## src/rtl/dmem_access_ctrl_pkg.sv

```systemverilog
// Shared width codes, FSM state encoding and the alignment rule for the
// MEM-stage data-memory access controller.
package dmem_access_ctrl_pkg;

  localparam logic [1:0] MEMW_BYTE = 2'b00;
  localparam logic [1:0] MEMW_HALF = 2'b01;
  localparam logic [1:0] MEMW_WORD = 2'b10;

  typedef enum logic [1:0] {
    DMEM_IDLE = 2'b00,
    DMEM_BUSY = 2'b01,
    DMEM_DONE = 2'b10
  } dmem_state_t;

  // Width code 11 behaves as a word access.
  function automatic logic is_misaligned(input logic [1:0] width, input logic [1:0] lo);
    case (width)
      MEMW_BYTE: is_misaligned = 1'b0;
      MEMW_HALF: is_misaligned = lo[0];
      default:   is_misaligned = (lo != 2'b00);
    endcase
  endfunction

endpackage

```

## src/rtl/dmem_lane_align.sv

```systemverilog
// Combinational lane steering: store byte enables / replicated store data,
// and load-data extraction with sign or zero extension.
module dmem_lane_align
  import dmem_access_ctrl_pkg::*;
#(
  parameter int BIG_ENDIAN = 0
) (
  input  logic [1:0]  width,
  input  logic [1:0]  lane,
  input  logic [31:0] wdata,
  output logic [3:0]  be,
  output logic [31:0] wdata_lanes,
  input  logic [1:0]  rd_width,
  input  logic [1:0]  rd_lane,
  input  logic        rd_sign,
  input  logic [31:0] rdata,
  output logic [31:0] load_data
);

  logic [1:0]  phys;
  logic [1:0]  rd_phys;
  logic [7:0]  rd_byte;
  logic [15:0] rd_half;

  // Big-endian mirrors the byte index; for halves only bit 1 matters.
  always_comb begin
    phys        = (BIG_ENDIAN != 0) ? ~lane : lane;
    be          = 4'b1111;
    wdata_lanes = wdata;
    case (width)
      MEMW_BYTE: begin
        be          = 4'b0001 << phys;
        wdata_lanes = {4{wdata[7:0]}};
      end
      MEMW_HALF: begin
        be          = phys[1] ? 4'b1100 : 4'b0011;
        wdata_lanes = {2{wdata[15:0]}};
      end
      MEMW_WORD: ;
      default: ;
    endcase
  end

  always_comb begin
    rd_phys   = (BIG_ENDIAN != 0) ? ~rd_lane : rd_lane;
    rd_byte   = rdata[{rd_phys, 3'b000} +: 8];
    rd_half   = rd_phys[1] ? rdata[31:16] : rdata[15:0];
    load_data = rdata;
    case (rd_width)
      MEMW_BYTE: load_data = {{24{rd_sign & rd_byte[7]}}, rd_byte};
      MEMW_HALF: load_data = {{16{rd_sign & rd_half[15]}}, rd_half};
      default: ;
    endcase
  end

endmodule

```

## src/rtl/dmem_access_ctrl.sv

```systemverilog
// MEM-stage data-memory sequencer: issues one req/ack bus cycle per load or
// store, stalls the pipeline until it completes, flags misalignment and timeout.
//
//  state     | meaning
//  DMEM_IDLE | waiting for MemRead/MemWrite; misaligned requests go straight to DONE
//  DMEM_BUSY | bus_req_o held, counting cycles until bus_ack_i or timeout
//  DMEM_DONE | one-cycle done_o with result flags; inputs ignored
module dmem_access_ctrl
  import dmem_access_ctrl_pkg::*;
#(
  parameter int TIMEOUT_CYCLES = 255,
  parameter int BIG_ENDIAN     = 0
) (
  input  logic        clk,
  input  logic        rst,
  input  logic        mem_read_i,
  input  logic        mem_write_i,
  input  logic [1:0]  mem_width_i,
  input  logic        sign_ext_i,
  input  logic [31:0] addr_i,
  input  logic [31:0] wdata_i,
  output logic        stall_o,
  output logic [31:0] rdata_o,
  output logic        done_o,
  output logic        misalign_o,
  output logic        err_o,
  output logic        bus_req_o,
  output logic        bus_we_o,
  output logic [31:0] bus_addr_o,
  output logic [3:0]  bus_be_o,
  output logic [31:0] bus_wdata_o,
  input  logic        bus_ack_i,
  input  logic [31:0] bus_rdata_i
);

  localparam logic [7:0] TMO_LAST = 8'(TIMEOUT_CYCLES - 1);

  dmem_state_t state, state_n;
  logic [7:0]  tmo_cnt;
  logic [1:0]  width_q;
  logic [1:0]  lane_q;
  logic        sign_q;
  logic        acc;
  logic        misal;
  logic [3:0]  be_c;
  logic [31:0] wdata_c;
  logic [31:0] load_c;

  assign acc     = mem_read_i | mem_write_i;
  assign misal   = is_misaligned(mem_width_i, addr_i[1:0]);
  assign stall_o = ((state == DMEM_IDLE) && acc) || (state == DMEM_BUSY);
  assign done_o  = (state == DMEM_DONE);

  dmem_lane_align #(.BIG_ENDIAN(BIG_ENDIAN)) u_align (
    .width       (mem_width_i),
    .lane        (addr_i[1:0]),
    .wdata       (wdata_i),
    .be          (be_c),
    .wdata_lanes (wdata_c),
    .rd_width    (width_q),
    .rd_lane     (lane_q),
    .rd_sign     (sign_q),
    .rdata       (bus_rdata_i),
    .load_data   (load_c)
  );

  always_comb begin
    state_n = state;
    case (state)
      DMEM_IDLE: if (acc) state_n = misal ? DMEM_DONE : DMEM_BUSY;
      DMEM_BUSY: if (bus_ack_i || (tmo_cnt == TMO_LAST)) state_n = DMEM_DONE;
      DMEM_DONE: state_n = DMEM_IDLE;
      default:   state_n = DMEM_IDLE;
    endcase
  end

  always_ff @(posedge clk) begin
    if (rst) begin
      state       <= DMEM_IDLE;
      tmo_cnt     <= 8'd0;
      width_q     <= 2'b00;
      lane_q      <= 2'b00;
      sign_q      <= 1'b0;
      rdata_o     <= 32'd0;
      misalign_o  <= 1'b0;
      err_o       <= 1'b0;
      bus_req_o   <= 1'b0;
      bus_we_o    <= 1'b0;
      bus_addr_o  <= 32'd0;
      bus_be_o    <= 4'b0000;
      bus_wdata_o <= 32'd0;
    end else begin
      state <= state_n;
      case (state)
        DMEM_IDLE: begin
          if (acc && !misal) begin
            bus_req_o   <= 1'b1;
            bus_we_o    <= mem_write_i;
            bus_addr_o  <= {addr_i[31:2], 2'b00};
            bus_be_o    <= be_c;
            bus_wdata_o <= wdata_c;
            width_q     <= mem_width_i;
            lane_q      <= addr_i[1:0];
            sign_q      <= sign_ext_i;
            tmo_cnt     <= 8'd0;
          end else if (acc) begin
            misalign_o <= 1'b1;
          end
        end
        DMEM_BUSY: begin
          tmo_cnt <= tmo_cnt + 8'd1;
          // Ack on the last allowed cycle still counts as a completion.
          if (bus_ack_i) begin
            bus_req_o <= 1'b0;
            rdata_o   <= bus_we_o ? 32'd0 : load_c;
          end else if (tmo_cnt == TMO_LAST) begin
            bus_req_o <= 1'b0;
            err_o     <= 1'b1;
          end
        end
        default: begin
          rdata_o    <= 32'd0;
          misalign_o <= 1'b0;
          err_o      <= 1'b0;
          tmo_cnt    <= 8'd0;
        end
      endcase
    end
  end

endmodule

```

## config.mk

```make
export PLATFORM = ihp-sg13g2
export DESIGN_NAME = dmem_access_ctrl
export DESIGN_NICKNAME = d
export VERILOG_FILES = /design/src/rtl/dmem_access_ctrl_pkg.sv /design/src/rtl/dmem_lane_align.sv /design/src/rtl/dmem_access_ctrl.sv
export SDC_FILE = /design/constraint.sdc
export NUM_CORES = 1
export LEC_CHECK = 0
export BUFFER_PORTS_ARGS = -buffer_cell sg13g2_buf_2
export CORE_UTILIZATION = 40
export CTS_CLUSTER_DIAMETER = 50
export DETAILED_ROUTE_END_ITERATION = 8
export GPL_TIMING_DRIVEN = 1
export PLACE_DENSITY = 0.68
export SLEW_MARGIN = 20
export SYNTH_ARGS = -nofsm -noshare
export SYNTH_HDL_FRONTEND = slang
export SYNTH_SLANG_ARGS = --single-unit
```

## constraint.sdc

```tcl
create_clock -name clk -period 1.1 [get_ports clk]
set_input_delay 0.22 -clock clk [delete_from_list [all_inputs] [get_ports clk]]
set_output_delay 0.22 -clock clk [all_outputs]
set_load 0.005 [all_outputs]
```

---- Yosys cells after proc, flatten, opt, wreduce, memory -nomap -nowiden ----
Index checks and enable logic that the tools add are counted.
operators by class
  $add $sub $neg .......................... 1
  eq/ne operators ......................... 13
  shift-type cells ........................ 2
  muxes and demuxes ....................... 25
  bitwise gates (word level) .............. 5
  reductions and logical operators ........ 16
operators with widths
  cell                                                 count
  one-hot mux 32 bit (2 select lines)                  3
  2-to-1 mux 32 bit                                    2
  indexed part select 32 x 6 -> 8 bit                  1
  2-to-1 mux 16 bit                                    1
  one-hot mux 8 bit (2 select lines)                   1
  AND reduction 3 bit                                  3
  adder 8 x 1 -> 8 bit, second input constant          1
  equality test 8 bit, second input constant           1
  2-to-1 mux 8 bit                                     1
  != test 2 bit, second input constant                 4
  one-hot mux 1 bit (2 select lines)                   4
  one-hot mux 4 bit (2 select lines)                   1
  2-to-1 mux 1 bit                                     7
  equality test 2 x 1 -> 1 bit, second input constant  3
  logical NOT 2 bit                                    3
  2-to-1 mux 2 bit                                     3
  != test 2 x 1 -> 1 bit, second input constant        3
  AND reduction 2 bit                                  3
  2-to-1 mux 4 bit                                     1
  one-hot mux 2 bit (2 select lines)                   1
  nonzero test 2 bit                                   2
  left shift 1 x 2 -> 4 bit, first input constant      1
  != test 3 x 2 -> 1 bit, second input constant        1
  AND 1 bit                                            2
  6 further kinds                                      9
word-level totals
  register bits ........................... 117
  input bits .............................. 104
  output and inout port bits .............. 106

---- Logic depth before layout (Yosys ltp) ----
  depth in word-level cells ............... 6
  depth in mapped cells ................... 8
  mapped depth without buffers ............ 4

---- Hierarchy ----
Synthesis repeated with hierarchy kept, for this count alone.
unflattened totals
  cells, all modules ...................... 697
  area total of the unflattened synthesis .. 11156.6 um^2
by module, submodules not included
  module            times used  cells each  area each (um^2)  seq. area each (um^2)
  dmem_access_ctrl  1           519         9221.3            5731.7
  dmem_lane_align   1           178         1935.4            0.0

---- Worst setup path after synthesis ----
Ideal clock, no wire load.
  path type ............................... input -> register
  start ................................... in mem_width_i[0]
  end ..................................... reg bus_be_o[0]
  setup time .............................. 128 ps
  arrival ................................. 967 ps
  required time ........................... 972 ps
  path slack .............................. 5 ps
  cell stages on the path ................. 8
  path buffers ............................ 4
  path through ............................ buf_8 -> o21ai_1 -> buf_2 -> and4_2 -> buf_16 -> buf_16 -> nor2_1 -> nor3_2
on the way
  word-level cells in the longest chain between the ends .. 5
ends and longest elaborated chain
  item                                                                      line                                               text
  start: declaration                                                        dmem_access_ctrl.sv:18                             input logic [1:0] mem_width_i,
  equality test 2 x 1 -> 1 bit / logical NOT 2 bit (equally long branches)  dmem_access_ctrl_pkg.sv:17, dmem_lane_align.sv:30
  one-hot mux 1 bit (2 select lines)                                        dmem_access_ctrl_pkg.sv:17                         case (width)
  logical NOT 1 bit                                                         dmem_access_ctrl.sv:96                             if (acc && !misal) begin
  logical AND 1 bit                                                         dmem_access_ctrl.sv:96
  AND reduction 2 bit (no line)                                             --
  end signal: assignment                                                    dmem_access_ctrl.sv:90                             bus_be_o <= 4'b0000;
  end signal: assignment                                                    dmem_access_ctrl.sv:100                            bus_be_o <= be_c;
  end: declaration                                                          dmem_access_ctrl.sv:30                             output logic [3:0] bus_be_o,
Several ways; a longest one is shown, not always the timed one.
A chain may end at the register's enable or synchronous reset.

---- Final worst setup path ----
  start ................................... reg state[0]
  end ..................................... out done_o
on the way
  word-level cells in the longest chain between the ends .. 1
ends and longest elaborated chain
  item                      line                    text
  start: declaration        dmem_access_ctrl.sv:38  dmem_state_t state, state_n;
  start signal: assignment  dmem_access_ctrl.sv:93  state <= state_n;
  equality test 2 bit       dmem_access_ctrl.sv:52  assign done_o = (state == DMEM_DONE);
  end: declaration          dmem_access_ctrl.sv:24  output logic done_o,
Every way passes these cells.

==> reports/metrics.cfg <==
[placement]
dp_hpwl_mm = 24.21
placed_cells = 1071
gp_congestion = 0.5757
post-place-ws_ps = -208.1
portBuffers = 207

[layout]
nNetsFinal = 1260
layout_commonest_cell = buf_2
layoutNonFillerInstCount = 1165
area_delta_synth_final_pct = 43.44
drive_gt1_share_pct = 40.94
mostFrequentLayoutCells = buf_2 (229), tiehi (117), dfrbpq_1 (113)
diodes = 0

[yosys]
synth_compound_area_share_pct = 15.62
synth_comb_area_leader = simple AND/OR/NAND/NOR gates
ys_seq_elements = 117
yosys_warnings = 1
synth-seq-area-share_pct = 46.02
synth.avg_cell_area_sq_um = 17.69
synth-simple-area-share_pct = 23.22
ys.flop_type = dfrbpq_1
yosysUniqueCellTypes = 36
syn-instance-count = 704
synth-xor-area-share_pct = 0
muxShareOfSynthArea_pct = 6.701
synth_area_sq_um = 12460

[worst_hold_path]
worstHoldPathType = primary input to register

[clocking]
clk_pin_slew_ps = 20
clk_latency_ps = 370
cts_tree = done
htree_num_levels = 5
numCtsBuffers = 49
clockRootBuffer = buf_8
cts_sinks = 117
clk_path_buf_depth = 3

[critical_path]
path_cells = buf_8 -> buf_16 -> nor2_2 -> buf_2
path_max_fanout = 6
endpoint = done_o
crit_buf_inv = 3
cp_num_cells = 4
crit_start = state[0]$_SDFFE_PP0P_
reg2reg_depth = 5
critPathRequiredTime_ps = 880
cp-end-kind = primary output
max_stage_delay_ps = 190
critPathLaunchType = register
crit_type = register to primary output
arrival_ps = 850
crit-reg2reg-launch = state[0]$_SDFFE_PP0P_
rrSetupSlack_ps = 60
crit_family = buffers and inverters
r2r-end = rdata_o[28]$_SDFFE_PP0P_
critPathSlowestCell = dfrbpq_2

[timing]
setup_slack_ps = 30.26
fin_skew_ps = 6.702
final.min_clock_period_ps = 1070
max_freq_ghz = 0.9348
setup_viol = 0
final.period_utilization_pct = 97.25
hold_viol = 0
rsz0062_at_grt = true
slew_headroom_pct = 89.83
tightest_slew_ps = 255.1
final-max-slew-violation-count = 0
fanout_violations = 1

[global_route]
grt_max_degree = 17
antenna_found_initial = 0
grt.total_usage_pct = 9.074
grt-ovfl-total = 0
grt_pass1_vias = 6651
grt_pass1_wl_mm = 46.18

[routing]
dr_wl_metal4_um = 623
totalWireLength_mm = 30.92
route.metal3.wl_mm = 13.54
dr.pass1.iters = 4
wl_per_cell_um = 26.54
drtIter0Drc = 279
vias = 6290
via_per_inst = 5.399
drc = 0
antenna_left = 0
wl_metal2_mm = 16.72

[floorplanning]
core_area_sq_um = 30630
rows = 46
tap_cells = 0
ios = 210
start_util_pct = 40.66
dieArea_sq_um = 44720
fp.dieH_um = 211.5
die_w_um = 211.5

[pwr]
power.density_nw_per_um2 = 789.1
cellLeakagePower_nw = 933.6
ir_worst_vdd_uv = 26520

[run_status]
violations = fanout limit
status = finished with violations

[job]
drv_cap = 0

## flip-flops by register name, summed over array words and instances, names as in the netlist
signal       count
bus_wdata_o     32
err_o            1
bus_req_o        1
width_q          2
rdata_o         32
bus_be_o         4
sign_q           1
misalign_o       1
tmo_cnt          8
state            2
bus_we_o         1
lane_q           2
bus_addr_o      30
## worst min-delay path by stage
stage / start / endpoint / depth (start not counted)
6_report: addr_i[6] / bus_addr_o[6]$_SDFFE_PP0P_ / 3
2_1_floorplan: sign_q$_SDFFE_PP0P_ / sign_q$_SDFFE_PP0P_ / 2
5_1_grt: addr_i[31] / bus_addr_o[31]$_SDFFE_PP0P_ / 3
4_1_cts: addr_i[19] / bus_addr_o[19]$_SDFFE_PP0P_ / 3
3_3_place_gp: bus_wdata_o[30]$_SDFFE_PP0P_ / bus_wdata_o[30]$_SDFFE_PP0P_ / 2
3_5_place_dp: bus_wdata_o[30]$_SDFFE_PP0P_ / bus_wdata_o[30]$_SDFFE_PP0P_ / 2
## worst register-to-register path, delay by kind of cell (launching register included)
| family | cells | stage delay (ps) |
|---|---|---|
| buf+inv | 2 | 240 |
| compound gates | 1 | 170 |
| flops | 1 | 190 |
| simple gates | 2 | 280 |
## per-stage QoR
step	power, W	hold WS, ps	instance area (sq um)	util (%)	TNS, ps
final	0.01410	23.54	17870	58.33	0
after global routing	0.01456	2.340	17870	58.33	-100.2
after CTS	0.01405	0.2792	17450	56.97	-1.770
after detailed placement	0.007901	288.9	15570	50.84	-5347
after global placement	0.007874	286.7	15560	50.81	-3153
after floorplan	0.007220	283.5	13310	-	0
## cell families after synthesis
family	count (synthesis)
buf+inv	77
compound gates	159
simple gates	303
flops	117
other cells	2
mux	46
## per-layer routing
layer / vias to the layer above / share of wire [%] / track usage [%]
Metal4: 4 / 2.0 / 0.08898
Metal5: - / 0.12 / 0
Metal3: 105 / 44 / 14.26
Metal2: 2829 / 54 / 22.87
Metal1: 3352 / - / -
## where the power goes
part           internal (W)  switching (W)
Clock               0.00433        0.00174
Combinational      0.000938       0.000898
Sequential          0.00609       0.000104
## final cells by class
type,count,area [sq um]
multi-input cells,508,5755
flip-flops and latches,117,5739
inverters,10,58.06
clock buffers,49,1504
tie cells,119,863.7
repair buffers,351,3886
clock inverters,11,59.88
fillers,1662,12760
## cells in the mapped netlist (2+ instances only)
master      n  area share, %
a21oi_1    23            1.7
buf_16      8            2.9
buf_1      24            1.4
nor2b_1    13           0.95
buf_2      15            1.1
buf_8       2           0.38
nand2_1    92            5.4
nor2_2      9           0.79
or3_1       7           0.71
a221oi_1   28            3.3
nor3_2     22            2.9
nand4_1     5           0.44
o21ai_1    18            1.3
nor3_1     20            1.5
and3_1      7           0.71
nor4_1      7           0.61
or2_1       5           0.36
mux2_1     46            6.7
nand3_1     2           0.15
nor2_1     37            2.2
nand2_2    53            4.6
a22oi_1    33            2.9
inv_1      10           0.44
dfrbpq_1  117             46
buf_4      18            2.1
a21o_1     10            1.0
and2_1     13           0.95
a21oi_2    47            5.5
nand2b_1    6           0.44
## repair_timing
item,4_1_cts,5_1_grt
setup buffers,2,7
gates cloned,0,0
setup endpoints to repair,66,65
resized for setup,12,35
hold endpoints to repair,16,9
pin swaps,2,5
hold buffers,16,9
Note: power is estimated with default switching activity, not from simulation.
